The PDK used here is ASAP7 with modified .lib files: the timing, capacitance and power values were changed, while the .lef, .gds and wire RC files are unchanged. All results below are for the modified .lib, and differ from what the original PDK gives.

--- src/rtl/prefetch_pkg.sv ---
`default_nettype none
// +----------------------------------------------------------------------------+
// | Module      : prefetch_pkg                                                 |
// | Description : Shared types and constants for the OBI prefetch controller.  |
// | Revision    : 1.0 - initial release                                        |
// +----------------------------------------------------------------------------+
package prefetch_pkg;

    typedef enum logic [0:0] {
        IDLE        = 1'b0,
        BRANCH_WAIT = 1'b1
    } prefetch_state_e;

    localparam logic [31:0] ALIGN_MASK   = 32'hFFFF_FFFC;
    localparam logic [31:0] FETCH_STRIDE = 32'd4;

endpackage
`default_nettype wire

--- src/rtl/prefetch_resp_tracker.sv ---
`default_nettype none
// +----------------------------------------------------------------------------+
// | Module      : prefetch_resp_tracker                                        |
// | Description : Counts in-flight OBI transactions and stale responses, and   |
// |               decides whether each rvalid is pushed or dropped.            |
// | Revision    : 1.0 - initial release                                        |
// +----------------------------------------------------------------------------+
module prefetch_resp_tracker
    import prefetch_pkg::*;
#(
    parameter int MAX_OUTSTANDING = 2
) (
    input  logic                                   clk,
    input  logic                                   rst_n,
    input  logic                                   i_accept,
    input  logic                                   i_stale_accept,
    input  logic                                   i_resp_valid,
    input  logic                                   i_branch,
    output logic                                   o_push,
    output logic [$clog2(MAX_OUTSTANDING+1)-1:0]   o_outstanding,
    output logic [$clog2(MAX_OUTSTANDING+1)-1:0]   o_discard
);

    localparam int OUT_W = $clog2(MAX_OUTSTANDING + 1);

    logic [OUT_W-1:0] r_outstanding;
    logic [OUT_W-1:0] r_discard;
    logic             w_resp;

    // An rvalid with nothing in flight belongs to no transaction we know of.
    assign w_resp        = i_resp_valid && (r_outstanding != '0);
    assign o_push        = w_resp && (r_discard == '0) && !i_branch;
    assign o_outstanding = r_outstanding;
    assign o_discard     = r_discard;

    always_ff @(posedge clk) begin
        if (!rst_n) begin
            r_outstanding <= '0;
            r_discard     <= '0;
        end else begin
            r_outstanding <= r_outstanding + OUT_W'(i_accept) - OUT_W'(w_resp);
            // A redirect turns every older transaction still in flight stale.
            if (i_branch) begin
                r_discard <= r_outstanding - OUT_W'(w_resp) + OUT_W'(i_stale_accept);
            end else begin
                r_discard <= r_discard - OUT_W'(w_resp && (r_discard != '0))
                           + OUT_W'(i_stale_accept);
            end
        end
    end

endmodule
`default_nettype wire

--- src/rtl/prefetch_obi_ctrl.sv ---
`default_nettype none
// +----------------------------------------------------------------------------+
// | Module      : prefetch_obi_ctrl                                            |
// | Description : OBI instruction-fetch sequencer: issues word fetches, holds  |
// |               unaccepted requests stable, and handles PC redirects.        |
// | Revision    : 1.0 - initial release                                        |
// +----------------------------------------------------------------------------+
module prefetch_obi_ctrl
    import prefetch_pkg::*;
#(
    parameter int DEPTH           = 4,
    parameter int MAX_OUTSTANDING = 2
) (
    input  logic                         clk,
    input  logic                         rst_n,
    input  logic                         req_i,
    input  logic                         branch_i,
    input  logic [31:0]                  branch_addr_i,
    input  logic [$clog2(DEPTH+1)-1:0]   fifo_cnt_i,
    output logic                         trans_valid_o,
    input  logic                         trans_ready_i,
    output logic [31:0]                  trans_addr_o,
    input  logic                         resp_valid_i,
    output logic                         fifo_push_o,
    output logic                         fifo_flush_o,
    output logic                         busy_o
);

    localparam int CNT_W = $clog2(DEPTH + 1);
    localparam int OUT_W = $clog2(MAX_OUTSTANDING + 1);
    localparam int LVL_W = $clog2(DEPTH + MAX_OUTSTANDING + 1);

    prefetch_state_e  r_state;
    logic [31:0]      r_next_addr;
    logic [31:0]      r_branch_addr_q;
    logic             r_held;

    logic [OUT_W-1:0] w_outstanding;
    logic [OUT_W-1:0] w_discard;
    logic             w_push;
    logic [31:0]      w_target;
    logic [31:0]      w_addr_inc;
    logic [CNT_W-1:0] w_eff_cnt;
    logic [LVL_W-1:0] w_level;
    logic             w_issue;
    logic             w_accept;
    logic             w_stale_accept;

    assign w_target  = branch_addr_i & ALIGN_MASK;
    // A redirect flushes the FIFO this cycle, so its occupancy no longer counts.
    assign w_eff_cnt = branch_i ? '0 : fifo_cnt_i;
    assign w_level   = LVL_W'(w_eff_cnt) + LVL_W'(w_outstanding) - LVL_W'(w_discard);

    assign w_issue = rst_n && !r_held && (r_state == IDLE) && req_i
                   && (w_outstanding < OUT_W'(MAX_OUTSTANDING))
                   && (w_level < LVL_W'(DEPTH));

    // While a request is held, r_next_addr is the held address.
    assign trans_valid_o  = rst_n && (r_held || w_issue);
    assign trans_addr_o   = (!r_held && branch_i) ? w_target : r_next_addr;
    assign w_accept       = trans_valid_o && trans_ready_i;
    assign w_addr_inc     = trans_addr_o + FETCH_STRIDE;
    assign w_stale_accept = w_accept && ((r_state == BRANCH_WAIT) || (r_held && branch_i));

    assign fifo_push_o  = rst_n && w_push;
    assign fifo_flush_o = branch_i;
    assign busy_o       = trans_valid_o || (w_outstanding != '0);

    prefetch_resp_tracker #(
        .MAX_OUTSTANDING (MAX_OUTSTANDING)
    ) u_resp_tracker (
        .clk            (clk),
        .rst_n          (rst_n),
        .i_accept       (w_accept),
        .i_stale_accept (w_stale_accept),
        .i_resp_valid   (resp_valid_i),
        .i_branch       (branch_i),
        .o_push         (w_push),
        .o_outstanding  (w_outstanding),
        .o_discard      (w_discard)
    );

    always_ff @(posedge clk) begin
        if (!rst_n) begin
            r_state         <= IDLE;
            r_next_addr     <= '0;
            r_branch_addr_q <= '0;
            r_held          <= 1'b0;
        end else begin
            r_held <= trans_valid_o && !trans_ready_i;
            case (r_state)
                IDLE: begin
                    if (r_held) begin
                        if (w_accept) begin
                            r_next_addr <= branch_i ? w_target : w_addr_inc;
                        end else if (branch_i) begin
                            r_state         <= BRANCH_WAIT;
                            r_branch_addr_q <= w_target;
                        end
                    end else begin
                        r_next_addr <= w_accept ? w_addr_inc : trans_addr_o;
                    end
                end
                BRANCH_WAIT: begin
                    // The newest redirect target wins, even in the accept cycle.
                    if (w_accept) begin
                        r_state     <= IDLE;
                        r_next_addr <= branch_i ? w_target : r_branch_addr_q;
                    end else if (branch_i) begin
                        r_branch_addr_q <= w_target;
                    end
                end
                default: r_state <= IDLE;
            endcase
        end
    end

`ifndef SYNTHESIS
    a_out_bound: assert property (@(posedge clk) disable iff (!rst_n)
        w_outstanding <= OUT_W'(MAX_OUTSTANDING));
    a_discard_bound: assert property (@(posedge clk) disable iff (!rst_n)
        w_discard <= w_outstanding);
    a_no_push_full: assert property (@(posedge clk) disable iff (!rst_n)
        fifo_push_o |-> (fifo_cnt_i < CNT_W'(DEPTH)));
    a_req_stable: assert property (@(posedge clk) disable iff (!rst_n)
        (trans_valid_o && !trans_ready_i) |=> (trans_valid_o && $stable(trans_addr_o)));
    a_stray_resp: assert property (@(posedge clk) disable iff (!rst_n)
        resp_valid_i |-> (w_outstanding != '0))
        else $warning("resp_valid_i with no transaction in flight, ignored");
`endif

endmodule
`default_nettype wire
--- config.mk ---
export PLATFORM = asap7
export DESIGN_NAME = prefetch_obi_ctrl
export DESIGN_NICKNAME = d
export VERILOG_FILES = /design/src/rtl/prefetch_pkg.sv /design/src/rtl/prefetch_resp_tracker.sv /design/src/rtl/prefetch_obi_ctrl.sv
export SDC_FILE = /design/constraint.sdc
export NUM_CORES = 1
export LEC_CHECK = 0
export BUFFER_PORTS_ARGS = -buffer_cell BUFx2_ASAP7_75t_R
export CAP_MARGIN = 0
export CORE_UTILIZATION = 65
export CORNER = TC
export CTS_CLUSTER_DIAMETER = 8
export DETAILED_ROUTE_END_ITERATION = 8
export PLACE_DENSITY = 0.95
export SYNTH_ARGS = -nofsm -noshare
export SYNTH_HDL_FRONTEND = slang
export SYNTH_SLANG_ARGS = --single-unit
export TC_NLDM_LIB_FILES = /design/modified/asap7sc7p5t_AO_RVT_TT_nldm_211120.lib /design/modified/asap7sc7p5t_INVBUF_RVT_TT_nldm_220122.lib /design/modified/asap7sc7p5t_OA_RVT_TT_nldm_211120.lib /design/modified/asap7sc7p5t_SIMPLE_RVT_TT_nldm_211120.lib /design/modified/asap7sc7p5t_SEQ_RVT_TT_nldm_220123.lib
--- constraint.sdc ---
# times in ps, capacitances in fF
create_clock -name clk -period 1240 [get_ports clk]
set_input_delay 310 -clock clk [delete_from_list [all_inputs] [get_ports clk]]
set_output_delay 310 -clock clk [all_outputs]
set_load 5 [all_outputs]
--- asap7_excerpts/config.mk ---
# Excerpt of asap7/config.mk
# A value set with ?= is a default, which the design's own settings replace.
export DONT_USE_CELLS          = *x1p*_ASAP7* *xp*_ASAP7*
export DONT_USE_CELLS          += SDF* ICG*
export IO_PLACER_H             ?= M4
export IO_PLACER_V             ?= M5
export PLACE_DENSITY ?= 0.60
export MIN_ROUTING_LAYER       ?= M2
export MIN_CLK_ROUTING_LAYER   ?= M4
export MAX_ROUTING_LAYER       ?= M7
--- asap7_excerpts/tech.lef ---
# Excerpt of asap7/lef/asap7_tech_1x_201209.lef
LAYER M2
  TYPE ROUTING ;
  DIRECTION HORIZONTAL ;
  WIDTH 0.018 ;
  PITCH 0.045 0.036 ;
END M2
LAYER M3
  TYPE ROUTING ;
  DIRECTION VERTICAL ;
  PITCH 0.036 ;
  WIDTH 0.018 ;
END M3
LAYER M4
  TYPE ROUTING ;
  DIRECTION HORIZONTAL ;
  PITCH 0.048 ;
  WIDTH 0.024 ;
END M4
LAYER M5
  TYPE ROUTING ;
  DIRECTION VERTICAL ;
  PITCH 0.048 ;
  WIDTH 0.024 ;
END M5
LAYER M6
  TYPE ROUTING ;
  DIRECTION HORIZONTAL ;
  PITCH 0.064 ;
  WIDTH 0.032 ;
END M6
LAYER M7
  TYPE ROUTING ;
  DIRECTION VERTICAL ;
  PITCH 0.064 ;
  WIDTH 0.032 ;
  TYPE ROUTING ;
  DIRECTION VERTICAL ;
END M7
# Excerpt of asap7/lef/asap7sc7p5t_28_R_1x_220121a.lef
SITE asap7sc7p5t
  CLASS CORE ;
  SIZE 0.054 BY 0.270 ;
END asap7sc7p5t
--- asap7_excerpts/setRC.tcl ---
# Excerpt of asap7/setRC.tcl
# Resistance in kohm and capacitance in fF, per um of wire. Final timing uses extracted values instead.
set_layer_rc -layer M2 -resistance 4.62311E-02 -capacitance 1.84542E-01
set_layer_rc -layer M3 -resistance 3.63251E-02 -capacitance 1.53955E-01
set_layer_rc -layer M4 -resistance 2.03083E-02 -capacitance 1.89434E-01
set_layer_rc -layer M5 -resistance 1.93005E-02 -capacitance 1.71593E-01
set_layer_rc -layer M6 -resistance 1.18619E-02 -capacitance 1.76146E-01
set_layer_rc -layer M7 -resistance 1.25311E-02 -capacitance 1.47030E-01
set_wire_rc -signal -resistance 3.23151E-02 -capacitance 1.73323E-01
set_wire_rc -clock -resistance 5.13971E-02 -capacitance 1.44549E-01
--- asap7_excerpts/modified/cells.lib ---
/* modified .lib (not the original values) */
/* An excerpt, not the whole library; the values are the modified ones that the flow read. Cells:
   for some kinds of gate, the type with the most instances after synthesis of run 1. It also covers
   part of the worst setup path after synthesis of run 1. Delay tables are given for some arcs of
   that path, cut to the rows and columns near its slews and loads. Of an arc's conditions, only
   those that set its delay on the path are kept. Further tables are examples, with their first few
   index points only. Units and nominal conditions, the same in each file, are given once.
   Everything else is left out. */
/* /design/modified/asap7sc7p5t_AO_RVT_TT_nldm_211120.lib (modified) */
library (asap7sc7p5t_AO_RVT_TT_nldm_211120) {
  delay_model : table_lookup;
  capacitive_load_unit (1,ff);
  leakage_power_unit : "1pW";
  time_unit : "1ps";
  voltage_unit : "1V";
  nom_voltage : 0.7;
  lu_table_template (delay_template_7x7_x1) {
    variable_1 : input_net_transition;
    variable_2 : total_output_net_capacitance;
  }
  power_lut_template (power_template_7x7_x1) {
    variable_1 : input_transition_time;
    variable_2 : total_output_net_capacitance;
  }
  cell (AO21x1_ASAP7_75t_R) {
    area : 0.08748;
    leakage_power () {
      value : 213.546;
    }
    pin (Y) {
      direction : output;
      function : "(A1 * A2) + (B)";
      max_capacitance : 46.08;
      timing () {
        related_pin : "A1";
        timing_sense : positive_unate;
        timing_type : combinational;
        cell_fall (delay_template_7x7_x1) {
          index_1 ("10, 20");
          index_2 ("0.72, 1.44");
          values ( \
            "26.0373, 29.7785", \
            "30.0456, 33.7724" \
          );
        }
      }
      internal_power () {
        related_pin : "B";
        when : "(!A1 * !A2)";
        rise_power (power_template_7x7_x1) {
          index_1 ("5, 10");
          index_2 ("0.72, 1.44, 2.88");
          values ( \
            "0.105115, 0.109331, 0.112783", \
            "0.100788, 0.104766, 0.108345" \
          );
        }
      }
    }
    pin (A1) {
      direction : input;
      capacitance : 0.461501;
    }
    pin (A2) {
      direction : input;
      capacitance : 0.473117;
    }
    pin (B) {
      direction : input;
      capacitance : 0.473712;
    }
  }
}
/* /design/modified/asap7sc7p5t_INVBUF_RVT_TT_nldm_220122.lib (modified) */
library (asap7sc7p5t_INVBUF_RVT_TT_nldm_211120) {
  lu_table_template (delay_template_7x7_x1) {
    variable_1 : input_net_transition;
    variable_2 : total_output_net_capacitance;
  }
  power_lut_template (power_template_7x7_x1) {
    variable_1 : input_transition_time;
    variable_2 : total_output_net_capacitance;
  }
  cell (BUFx2_ASAP7_75t_R) {
    area : 0.0729;
    leakage_power () {
      value : 145.976;
    }
    pin (Y) {
      direction : output;
      function : "A";
      max_capacitance : 92.16;
      timing () {
        related_pin : "A";
        timing_sense : positive_unate;
        timing_type : combinational;
        cell_rise (delay_template_7x7_x1) {
          index_1 ("10, 20, 40, 80");
          index_2 ("2.88, 5.76");
          values ( \
            "33.1127, 42.2875", \
            "38.0174, 46.9873", \
            "46.2496, 55.3131", \
            "57.3471, 66.4763" \
          );
        }
      }
      internal_power () {
        related_pin : "A";
        rise_power (power_template_7x7_x1) {
          index_1 ("5, 10");
          index_2 ("1.44, 2.88, 5.76");
          values ( \
            "0.220717, 0.231272, 0.240803", \
            "0.216088, 0.225767, 0.23656" \
          );
        }
      }
    }
    pin (A) {
      direction : input;
      capacitance : 0.603735;
    }
  }
  cell (INVx1_ASAP7_75t_R) {
    area : 0.04374;
    leakage_power () {
      value : 82.3657;
    }
    pin (Y) {
      direction : output;
      function : "!A";
      max_capacitance : 46.08;
      timing () {
        related_pin : "A";
        timing_sense : negative_unate;
        timing_type : combinational;
        cell_fall (delay_template_7x7_x1) {
          index_1 ("10, 20");
          index_2 ("1.44, 2.88, 5.76");
          values ( \
            "12.4963, 18.2493, 29.7035", \
            "16.4504, 22.6341, 34.0673" \
          );
        }
      }
    }
    pin (A) {
      direction : input;
      capacitance : 0.669522;
    }
  }
}
/* /design/modified/asap7sc7p5t_OA_RVT_TT_nldm_211120.lib (modified) */
library (asap7sc7p5t_OA_RVT_TT_nldm_211120) {
  lu_table_template (delay_template_7x7_x1) {
    variable_1 : input_net_transition;
    variable_2 : total_output_net_capacitance;
  }
  cell (OA211x2_ASAP7_75t_R) {
    area : 0.11664;
    leakage_power () {
      value : 160.03;
    }
    pin (Y) {
      direction : output;
      function : "(A1 * B * C) + (A2 * B * C)";
      max_capacitance : 92.16;
    }
    pin (A1) {
      direction : input;
      capacitance : 0.409997;
    }
    pin (A2) {
      direction : input;
      capacitance : 0.434203;
    }
    pin (B) {
      direction : input;
      capacitance : 0.330802;
    }
    pin (C) {
      direction : input;
      capacitance : 0.339741;
    }
  }
  cell (OA21x2_ASAP7_75t_R) {
    area : 0.10206;
    pin (Y) {
      direction : output;
      function : "(A1 * B) + (A2 * B)";
      max_capacitance : 92.16;
      timing () {
        related_pin : "B";
        timing_sense : positive_unate;
        timing_type : combinational;
        when : "(A1 * !A2)";
        cell_fall (delay_template_7x7_x1) {
          index_1 ("40, 80");
          index_2 ("1.44, 2.88, 5.76");
          values ( \
            "27.8266, 30.863, 36.0222", \
            "36.0531, 39.321, 44.6922" \
          );
        }
      }
    }
    pin (A1) {
      direction : input;
      capacitance : 0.465935;
    }
    pin (A2) {
      direction : input;
      capacitance : 0.491308;
    }
    pin (B) {
      direction : input;
      capacitance : 0.481029;
    }
  }
}
/* /design/modified/asap7sc7p5t_SIMPLE_RVT_TT_nldm_211120.lib (modified) */
library (asap7sc7p5t_SIMPLE_RVT_TT_nldm_211120) {
  lu_table_template (delay_template_7x7_x1) {
    variable_1 : input_net_transition;
    variable_2 : total_output_net_capacitance;
  }
  cell (AND2x2_ASAP7_75t_R) {
    area : 0.08748;
    pin (Y) {
      direction : output;
      function : "(A * B)";
      max_capacitance : 92.16;
      timing () {
        related_pin : "B";
        timing_sense : positive_unate;
        timing_type : combinational;
        cell_rise (delay_template_7x7_x1) {
          index_1 ("20, 40");
          index_2 ("1.44, 2.88");
          values ( \
            "24.0901, 27.6689", \
            "29.1856, 32.8519" \
          );
        }
      }
    }
    pin (A) {
      direction : input;
      capacitance : 0.478493;
    }
    pin (B) {
      direction : input;
      capacitance : 0.521059;
    }
  }
  cell (AND3x1_ASAP7_75t_R) {
    area : 0.08748;
    leakage_power () {
      value : 101.768;
    }
    pin (Y) {
      direction : output;
      function : "(A * B * C)";
      max_capacitance : 46.08;
    }
    pin (A) {
      direction : input;
      capacitance : 0.583857;
    }
    pin (B) {
      direction : input;
      capacitance : 0.547485;
    }
    pin (C) {
      direction : input;
      capacitance : 0.546767;
    }
  }
  cell (FAx1_ASAP7_75t_R) {
    area : 0.20412;
    leakage_power () {
      value : 316.162;
    }
    pin (CON) {
      direction : output;
      function : "(!A * !B) + (!A * !CI) + (!B * !CI)";
      max_capacitance : 46.08;
    }
    pin (SN) {
      direction : output;
      function : "(A * B * !CI) + (A * !B * CI) + (!A * B * CI) + (!A * !B * !CI)";
      max_capacitance : 46.08;
      timing () {
        related_pin : "CI";
        timing_sense : non_unate;
        timing_type : combinational;
        cell_fall (delay_template_7x7_x1) {
          index_1 ("10, 20");
          index_2 ("0.72, 1.44");
          values ( \
            "48.2878, 65.8087", \
            "51.9674, 69.4663" \
          );
        }
      }
    }
    pin (A) {
      direction : input;
      capacitance : 1.46157;
    }
    pin (B) {
      direction : input;
      capacitance : 1.59737;
    }
    pin (CI) {
      direction : input;
      capacitance : 1.19557;
    }
  }
  cell (NAND2x1_ASAP7_75t_R) {
    area : 0.08748;
    leakage_power () {
      value : 151.451;
    }
    pin (Y) {
      direction : output;
      function : "(!A) + (!B)";
      max_capacitance : 46.08;
      timing () {
        related_pin : "B";
        timing_sense : negative_unate;
        timing_type : combinational;
        cell_rise (delay_template_7x7_x1) {
          index_1 ("10, 20");
          index_2 ("1.44, 2.88");
          values ( \
            "13.5637, 19.6136", \
            "17.2833, 23.331" \
          );
        }
      }
    }
    pin (A) {
      direction : input;
      capacitance : 0.821852;
    }
    pin (B) {
      direction : input;
      capacitance : 0.821975;
    }
  }
  cell (NOR2x1_ASAP7_75t_R) {
    area : 0.08748;
    leakage_power () {
      value : 86.9866;
    }
    pin (Y) {
      direction : output;
      function : "(!A * !B)";
      max_capacitance : 46.08;
      timing () {
        related_pin : "A";
        timing_sense : negative_unate;
        timing_type : combinational;
        cell_rise (delay_template_7x7_x1) {
          index_1 ("5, 10");
          index_2 ("0.72, 1.44");
          values ( \
            "9.59102, 12.4904", \
            "11.1448, 14.0671" \
          );
        }
      }
    }
    pin (A) {
      direction : input;
      capacitance : 0.911238;
    }
    pin (B) {
      direction : input;
      capacitance : 0.925634;
    }
  }
  cell (OR3x1_ASAP7_75t_R) {
    area : 0.08748;
    leakage_power () {
      value : 127.435;
    }
    pin (Y) {
      direction : output;
      function : "(A) + (B) + (C)";
      max_capacitance : 46.08;
    }
    pin (A) {
      direction : input;
      capacitance : 0.63883;
    }
    pin (B) {
      direction : input;
      capacitance : 0.597307;
    }
    pin (C) {
      direction : input;
      capacitance : 0.597616;
    }
  }
  cell (OR3x2_ASAP7_75t_R) {
    area : 0.10206;
    pin (Y) {
      direction : output;
      function : "(A) + (B) + (C)";
      max_capacitance : 92.16;
      timing () {
        related_pin : "C";
        timing_sense : positive_unate;
        timing_type : combinational;
        cell_fall (delay_template_7x7_x1) {
          index_1 ("5, 10");
          index_2 ("1.44, 2.88");
          values ( \
            "56.7651, 63.4841", \
            "58.6056, 65.3225" \
          );
        }
      }
    }
    pin (A) {
      direction : input;
      capacitance : 0.638777;
    }
    pin (B) {
      direction : input;
      capacitance : 0.595201;
    }
    pin (C) {
      direction : input;
      capacitance : 0.626908;
    }
  }
  cell (XNOR2x2_ASAP7_75t_R) {
    area : 0.16038;
    leakage_power () {
      value : 269.652;
    }
    pin (Y) {
      direction : output;
      function : "(A * B) + (!A * !B)";
      max_capacitance : 92.16;
      timing () {
        related_pin : "A";
        timing_sense : positive_unate;
        timing_type : combinational;
        when : "B";
        cell_fall (delay_template_7x7_x1) {
          index_1 ("10, 20, 40");
          index_2 ("1.44, 2.88");
          values ( \
            "41.4708, 46.8055", \
            "45.1782, 50.5623", \
            "52.301, 57.6069" \
          );
        }
      }
    }
    pin (A) {
      direction : input;
      capacitance : 1.04074;
    }
    pin (B) {
      direction : input;
      capacitance : 1.00617;
    }
  }
}
/* /design/modified/asap7sc7p5t_SEQ_RVT_TT_nldm_220123.lib (modified) */
library (asap7sc7p5t_SEQ_RVT_TT_nldm_220123) {
  lu_table_template (delay_template_7x7) {
    variable_1 : input_net_transition;
    variable_2 : total_output_net_capacitance;
  }
  power_lut_template (passive_power_template_7x1) {
    variable_1 : input_transition_time;
  }
  cell (DFFHQNx1_ASAP7_75t_R) {
    area : 0.2916;
    leakage_power () {
      value : 222.845;
    }
    pin (QN) {
      direction : output;
      function : "IQN";
      max_capacitance : 46.08;
      timing () {
        related_pin : "CLK";
        timing_sense : non_unate;
        timing_type : rising_edge;
        cell_rise (delay_template_7x7) {
          index_1 ("5, 10");
          index_2 ("0.72, 1.44, 2.88");
          values ( \
            "43.6036, 48.1354, 55.5163", \
            "45.2085, 49.7454, 57.1279" \
          );
        }
      }
    }
    pin (CLK) {
      direction : input;
      capacitance : 0.408273;
      internal_power () {
        when : "(!D * !QN)";
        fall_power (passive_power_template_7x1) {
          index_1 ("5, 10, 20");
          values ( \
            "0.602529, 0.598925, 0.592731" \
          );
        }
      }
    }
    pin (D) {
      direction : input;
      capacitance : 0.480587;
    }
    ff (IQN,IQNN) {
      clocked_on : "CLK";
      next_state : "!D";
    }
  }
}
# results with the modified .lib
; ---- Use of the excerpt's cells after synthesis of run 1
[synth_cell_usage]
columns = cell, count, total_area_um2
row1 = AO21x1, 120, 10.498
row2 = BUFx2, 115, 8.384
row3 = DFFHQNx1, 70, 20.412
row4 = NAND2x1, 57, 4.986
row5 = AND3x1, 54, 4.724
row6 = INVx1, 45, 1.968
row7 = OA211x2, 38, 4.432
row8 = NOR2x1, 34, 2.974
row9 = AND2x2, 33, 2.887
row10 = XNOR2x2, 23, 3.689
row11 = OA21x2, 23, 2.347
row12 = OR3x1, 17, 1.487
row13 = OR3x2, 2, 0.204
row14 = FAx1, 1, 0.204
row15 = other types (29), 183, 24.072
row16 = total, 815, 93.268

; ---- Slew, load and delay along the worst setup path after synthesis of run 1
; No wires, ideal clock.
[synth_path_start]
kind = input -> output
input_arrival_ps = 310.0
[synth_path_arcs]
columns = cell, arc, edge_in_out, in_slew_ps, fanout, load_fF, cell_delay_ps, out_arrival_ps
row1 = BUFx6f, A to Y, fall to fall, 0.0, 9, 6.56, 25.0, 335.0
row2 = INVx2, A to Y, fall to rise, 18.1, 3, 1.72, 13.8, 348.9
row3 = BUFx2, A to Y, rise to rise, 15.3, 10, 5.49, 43.9, 392.8
row4 = BUFx2, A to Y, rise to rise, 41.4, 10, 4.69, 52.4, 445.1
row5 = AND2x2, B to Y, rise to rise, 37.3, 1, 1.19, 27.9, 473.0
row6 = FAx1, CI to SN, rise to fall, 11.6, 2, 0.95, 54.4, 527.5
row7 = OA21x2, B to Y, fall to fall, 43.0, 1, 0.63, 26.7, 554.2
row8 = OR3x2, C to Y, fall to fall, 9.1, 3, 2.75, 64.4, 618.6
row9 = XNOR2x2, A to Y, fall to fall, 31.0, 1, 0.45, 45.4, 664.0
row10 = AO21x1, A1 to Y, fall to fall, 13.0, 1, 0.82, 27.8, 691.8
row11 = NAND2x1, B to Y, fall to rise, 13.5, 3, 2.14, 17.8, 709.6
row12 = AND3x1, C to Y, rise to rise, 29.6, 1, 0.67, 27.2, 736.8
row13 = INVx1, A to Y, rise to fall, 13.3, 1, 5.00, 28.1, 764.9
[synth_capture]
arrival_ps = 764.9
required_time_ps = 930.0
slack_ps = 165.1

# results with the modified .lib
==> flow_metrics.py, run 1 <==
metrics = {
    "clocking": {
        "clk_pin_slew_ps": 33,
        "cts_buffer_depth": 2,
        "cts_max_level": 3,
        "cts-resized-gates": 0,
        "clock-sinks": 70,
        "clock_latency_ps": 102,
        "cts_hold_buf": 0,
        "cts_made_buffers": 9,
        "postCtsSetupBuffers": 0,
        "cts_tree": "done",
        "cts_root_buf": "BUFx4",
    },
    "worst_setup_path": {
        "r2r_start": "u_resp_tracker.o_outstanding[1]",
        "critPathLaunch": "branch_i",
        "startpoint_type": "input pin",
        "critPathKind": "input pin to primary output",
        "crit_required_ps": 930,
        "r2r_cells": 9,
        "r2r_end": "r_next_addr[11]",
        "r2r_slack_ps": 602,
        "crit_path_end_kind": "primary output",
        "cp.arrival_ps": 760,
        "cp_max_fo": 49,
    },
    "cells_and_area": {
        "layout_commonest_cell": "AO21x1",
        "final_layout_size_suffix_gt1_frac": 0.3380,
        "fin_util": 0.6535,
        "n_antenna_cell": 0,
        "instances_no_fill": 866,
        "final_nets": 815,
        "multi_input_area_sq_um": 60.03,
        "nFillCells": 701,
        "final-seq-area_sq_um": 20.43,
        "area_delta_synth_final_pct": -0.6563,
        "fin_area_sq_um": 92.66,
        "mostFrequentLayoutCells": "AO21x1, BUFx2, DFFHQNx1, NAND2x1, AND3x1",
    },
    "yosys": {
        "async_flop_share": 0,
        "yosys_register_bits": 70,
        "synth_top_flop_cell": "DFFHQNx1",
        "syn_inst": 815,
        "yosys.cell_types.count": 43,
        "syn_area_sq_um": 93.27,
        "avgSynthCellArea_sq_um": 0.1144,
        "synth_warnings": 1,
        "synthesis.nets": 857,
        "synth_seq_area_share": 0.2189,
    },
    "timing": {
        "slew_violations": 0,
        "final_hold_viol_count": 0,
        "fmax_ghz": 0.9343,
        "rsz0062_at_grt": "false",
        "clock_skew_ps": 6.787,
        "period_share": 0.8632,
        "max-slew-margin-rel": 0.2016,
        "worst_slew_pin_slew_ps": 255.5,
        "final-setup-viol-count": 0,
        "timing.hold.ws_ps": 48.37,
        "fin_crit_ps": 1070,
        "tns_ps": 0,
        "worst_slack_ps": 169.6,
    },
    "power_and_ir_drop": {
        "power.total_mw": 0.2126,
        "p_leak_nw": 98.40,
        "power-per-cell-area_nw_per_um2": 2295,
        "peakVddDrop_uv": 642.5,
    },
    "route": {
        "ant_nets": 0,
        "drt_iter0_drc": 274,
        "drcViolationCount": 0,
        "dr.pass1.iters": 4,
        "vias": 7364,
        "wl_per_cell_microns": 2.285,
        "wl_microns": 1979,
        "viasPerCell": 8.503,
    },
    "min_path": {
        "min_path_type": "register to register",
        "min_path_cells": 1,
        "whs_endpoint": "r_next_addr[26]",
        "holdCritStartpoint": "r_next_addr[26]",
    },
    "die": {
        "dieWidth_microns": 13.98,
        "design.die.area_sq_um": 195.4,
        "die_h_microns": 13.98,
        "core_sq_um": 141.8,
        "std_cell_rows": 44,
        "io_pins": 77,
        "initial_core_util": 0.6579,
    },
    "run": {
        "max_cap_viol_count": 0,
    },
    "grt": {
        "grt_overflow": 0,
        "grt_pass1_wl_microns": 3126,
        "grt_max_degree": 59,
        "grt_usage": 0.1234,
        "grt_pass1_vias": 6506,
    },
    "placement": {
        "dp_slack_ps": 166.7,
        "place_area_sq_um": 91.15,
        "gp_congestion": 0.5625,
        "dpl.hpwl_microns": 1298,
        "numPortBuffers": 74,
        "dp_cells": 850,
    },
    "run_status": {
        "status": "finished, final reports clean",
    },
}
[cell usage after synthesis (3+ instances only)]
cell	count	area, sq um
AO21x1	120	10.50
BUFx2	115	8.384
DFFHQNx1	70	20.41
NAND2x1	57	4.986
AND3x1	54	4.724
INVx1	45	1.968
OA211x2	38	4.432
NOR2x1	34	2.974
AND2x2	33	2.887
OA21x2	23	2.347
XNOR2x2	23	3.689
AO32x1	22	2.566
AND4x1	19	1.939
AOI21x1	19	2.216
OAI21x1	19	2.216
OR3x1	17	1.487
AOI211x1	13	2.274
AO31x2	12	2.799
OR2x2	12	1.050
BUFx3	10	0.8748
AO22x1	7	0.9185
OA22x2	7	1.021
XOR2x2	6	0.9623
BUFx6f	5	0.7290
OR4x1	5	0.5103
OAI22x1	4	0.5832
AND4x2	3	0.3499
[state kept, by name, indices dropped and copies added, names as in the netlist]
name	count
r_branch_addr_q	32
r_next_addr	32
u_resp_tracker.o_discard	2
u_resp_tracker.o_outstanding	2
r_held	1
r_state	1
[where the power goes]
| group | internal (mW) | total, mW | switching (mW) | leakage [nW] |
|---|---|---|---|---|
| registers | 0.0805 | 0.0865 | 0.00602 | 15.2 |
| clock network | 0.0251 | 0.0471 | 0.0220 | 1.85 |
| logic | 0.0375 | 0.0790 | 0.0414 | 81.4 |
[metal layers]
layer  up-vias  routed length [microns]  GRT usage
M4          75                      278    0.03023
M3         676                      977     0.2486
M5           2                       58    0.03540
M6           0                        0          0
M1        2739                        -          -
M2        3872                      665     0.2829
M7           -                        0          0
[worst max path at each step]
stage / to / slack (ps) / cells past startpoint
after floorplan: busy_o / 165 / 13
after detailed placement: busy_o / 167 / 12
after CTS: busy_o / 166 / 12
after global placement: busy_o / 171 / 12
final: busy_o / 170 / 12
after global routing: busy_o / 153 / 12
[critical path, cell delays in order]
cell and delay, ps:
BUFx5 61, INVx2 23, AND2x2 27, FAx1 60, OA21x2 28, OR3x2 66
XNOR2x2 47, AO21x1 29, NAND2x1 21, AND3x1 32, INVx1 10, BUFx2 41
[kinds of logic after synthesis]
kind of cell / share of synthesized area
AO/OA/AOI/OAI: 0.3486
adder cells (fa/ha/maj): 0.002189
AND/OR/NAND/NOR: 0.2411
flip-flops: 0.2189
XOR/XNOR: 0.05174
buffers and inverters: 0.1376
[final cells by class]
class | count | area share
multi-input combinational | 564 | 0.6478
sequential | 70 | 0.2205
timing repair buffer | 81 | 0.06530
tap | 88 | 0.02769
inverter | 47 | 0.02250
clock buffer | 15 | 0.01558
clock inverter | 1 | 0.0006294
(Power assumes the default switching activity.)
==> inputs of run 2 (changes only) <==
- ABC_AREA: unset -> 1
# results with the modified .lib
==> run 2 against run 1 <==
Compared with the run above:
- critical path depth unchanged
- clock skew shrank 0.91 ps
- via count is 4.2% higher
- sequential share of layout area fell by 2.3 points
- clock power is 11% higher
- core utilization up 4.2 points
- combinational power grew 94%
- global-route usage down 0.55 points
- area after synthesis increased by 5.5%
- total power increased by 45%
- cell area is 12% higher
- critical path type unchanged
- largest power group is now combinational logic
==> flow_metrics.py, run 2 <==
metrics = {
    "clocking": {
        "cts-resized-gates": 0,
        "cts_root_buf": "BUFx4",
        "cts_buffer_depth": 2,
        "clock-sinks": 70,
        "postCtsSetupBuffers": 0,
        "cts_tree": "done",
        "clock_latency_ps": 101,
        "cts_made_buffers": 9,
        "cts_max_level": 3,
        "cts_hold_buf": 0,
        "clk_pin_slew_ps": 33,
    },
    "route": {
        "viasPerCell": 7.652,
        "wl_m2_microns": 673,
        "ant_nets": 0,
        "dr.pass1.iters": 4,
        "drt_iter0_drc": 128,
        "drcViolationCount": 0,
        "wl_m3_microns": 1008,
        "wl_m4_microns": 225,
        "wl_microns": 1959,
        "wl_per_cell_microns": 1.953,
        "vias": 7675,
    },
    "grt": {
        "grt_pass1_vias": 7200,
        "grt_pass1_wl_microns": 3246,
        "grt_usage": 0.1179,
        "grt_overflow": 0,
        "grt_max_degree": 69,
    },
    "yosys": {
        "async_flop_share": 0,
        "syn_area_sq_um": 98.44,
        "synth_most_common_cell": "NAND2x1",
        "yosys_register_bits": 70,
        "synth_top_area_frac": 0.2073,
        "syn_inst": 879,
        "yosysTopAreaCell": "DFFHQNx1",
        "avgSynthCellArea_sq_um": 0.1120,
        "yosys.cell_types.count": 30,
        "ys_top_cells_by_area": "DFFHQNx1, NAND2x1, AOI21x1, OAI21x1, AO21x1",
        "synth_top_flop_cell": "DFFHQNx1",
        "synth_common_cells": "NAND2x1, AO21x1, INVx1, AOI21x1, OAI21x1",
        "synthesis.nets": 921,
        "synth_seq_area_share": 0.2073,
        "synth_warnings": 1,
    },
    "min_path": {
        "min_path_type": "register to register",
    },
    "worst_setup_path": {
        "cp.arrival_ps": 705,
        "critPathKind": "input pin to primary output",
        "cpPeakStageDelay_ps": 70,
        "crit_required_ps": 930,
        "cp_max_fo": 16,
        "startpoint_type": "input pin",
        "crit_chain": "BUFx3, INVx3, AND2x2, FAx1, XOR2x2, NAND2x1, INVx1, OAI21x1, NAND2x1, INVx1, OR3x1, BUFx2",
        "crit_path_end_kind": "primary output",
        "cp_slowest_cell": "XOR2x2",
    },
    "timing": {
        "slew_violations": 0,
        "fin_crit_ps": 1015,
        "period_share": 0.8182,
        "max-slew-margin-rel": 0.2513,
        "clock_skew_ps": 5.881,
        "fmax_ghz": 0.9856,
        "worst_slew_pin_slew_ps": 239.6,
        "final-setup-viol-count": 0,
        "final_hold_viol_count": 0,
        "rsz0062_at_grt": "false",
        "tns_ps": 0,
    },
    "cells_and_area": {
        "reg.largest.list": "r_branch_addr_q: 32 flops, r_next_addr: 32 flops",
        "final_nets": 950,
        "area_delta_synth_final_pct": 5.303,
        "nFillCells": 707,
        "fin_area_sq_um": 103.7,
        "final_layout_size_suffix_gt1_frac": 0.2432,
        "layout_commonest_cell": "NAND2x1",
        "n_antenna_cell": 0,
        "mostFrequentLayoutCells": "NAND2x1, AO21x1, INVx1, AOI21x1, OAI21x1",
    },
    "placement": {
        "dpl.hpwl_microns": 1343,
        "numPortBuffers": 74,
        "gp_congestion": 0.5445,
        "place_area_sq_um": 102.0,
    },
    "run_status": {
        "status": "finished, final reports clean",
    },
    "die": {
        "initial_core_util": 0.6610,
        "io_pins": 77,
        "core_sq_um": 148.9,
        "design.die.area_sq_um": 204.7,
        "dieWidth_microns": 14.31,
        "die_h_microns": 14.31,
        "std_cell_rows": 45,
    },
    "run": {
        "max_cap_viol_count": 0,
    },
    "power_and_ir_drop": {
        "peakVddDrop_uv": 808.9,
        "power-per-cell-area_nw_per_um2": 2982,
        "p_leak_nw": 108.7,
    },
}
## run 2: cell count changes after synthesis, moves of 40 or more
cell / previous run / this run
BUFx2: 115 / 48
INVx1: 45 / 99
AOI21x1: 19 / 92
NAND2x1: 57 / 128
OA21x2: 23 / 63
OAI21x1: 19 / 85
## run 2: where the power goes
part | internal, mW | switching [mW] | total, mW | leakage (nW)
Sequential | 0.0942 | 0.00948 | 0.104 | 15.2
Combinational | 0.0646 | 0.0886 | 0.153 | 91.2
Clock | 0.0296 | 0.0225 | 0.0521 | 2.28
## run 2: area by class of cell
type | count | area (sq um) | share of cell area
well taps | 90 | 2.624 | 0.02532
clock buffers | 14 | 1.589 | 0.01533
repair buffers | 83 | 6.313 | 0.06090
flip-flops and latches | 70 | 20.43 | 0.1970
multi-input cells | 642 | 68.06 | 0.6565
inverters | 102 | 4.534 | 0.04374
clock inverters | 2 | 0.1166 | 0.001125
## run 2: path summary, 6_finish.rpt
check	from	to	slack, ps	depth (start not counted)
worst max-delay path	branch_i	busy_o	225	12
worst min-delay path	r_next_addr[0]	r_next_addr[0]	68	2
worst max register to register	u_resp_tracker.o_outstanding[1]	r_branch_addr_q[25]	569	12
worst min register to register	r_next_addr[0]	r_next_addr[0]	68	2
## run 2: routing by layer
metal  GRT usage  vias up  part of all wire
M4       0.02371       60              0.11
M5       0.03288        0             0.026
M6             0        0                 0
M2        0.2622     4134              0.34
M7             0        -                 0
M3        0.2503      514              0.51
M1             -     2967                 -
## run 2: cells by family after synthesis
logic type	share of synthesized area
XOR/XNOR	0.02281
adder cells (fa/ha/maj)	0.002073
AO/OA/AOI/OAI	0.3941
AND/OR/NAND/NOR	0.2724
buffers and inverters	0.1013
flip-flops	0.2073
## run 2: critical path, delay by kind of cell
| kind | cells | cell delay, ps |
|---|---|---|
| buffers and inverters | 5 | 163 |
| AND/OR/NAND/NOR | 4 | 116 |
| XOR/XNOR | 1 | 70 |
| adder cells (fa/ha/maj) | 1 | 25 |
| AO/OA/AOI/OAI | 1 | 17 |
## run 2: stage by stage
stage / util / hold slack [ps] / std cells / total power, mW / worst slack (ps)
6_report: 0.6960 / 67.80 / 1003 / 0.3091 / 225.4
5_1_grt: 0.6960 / 69.55 / 1003 / 0.3191 / 210.2
4_1_cts: 0.6960 / 67.82 / 1003 / 0.3085 / 226.7
3_5_place_dp: 0.6846 / 67.88 / 987 / 0.2592 / 228.6
3_3_place_gp: 0.6846 / 66.99 / 987 / 0.2568 / 232.7
2_1_floorplan: - / 65.76 / 879 / 0.2403 / 184.5
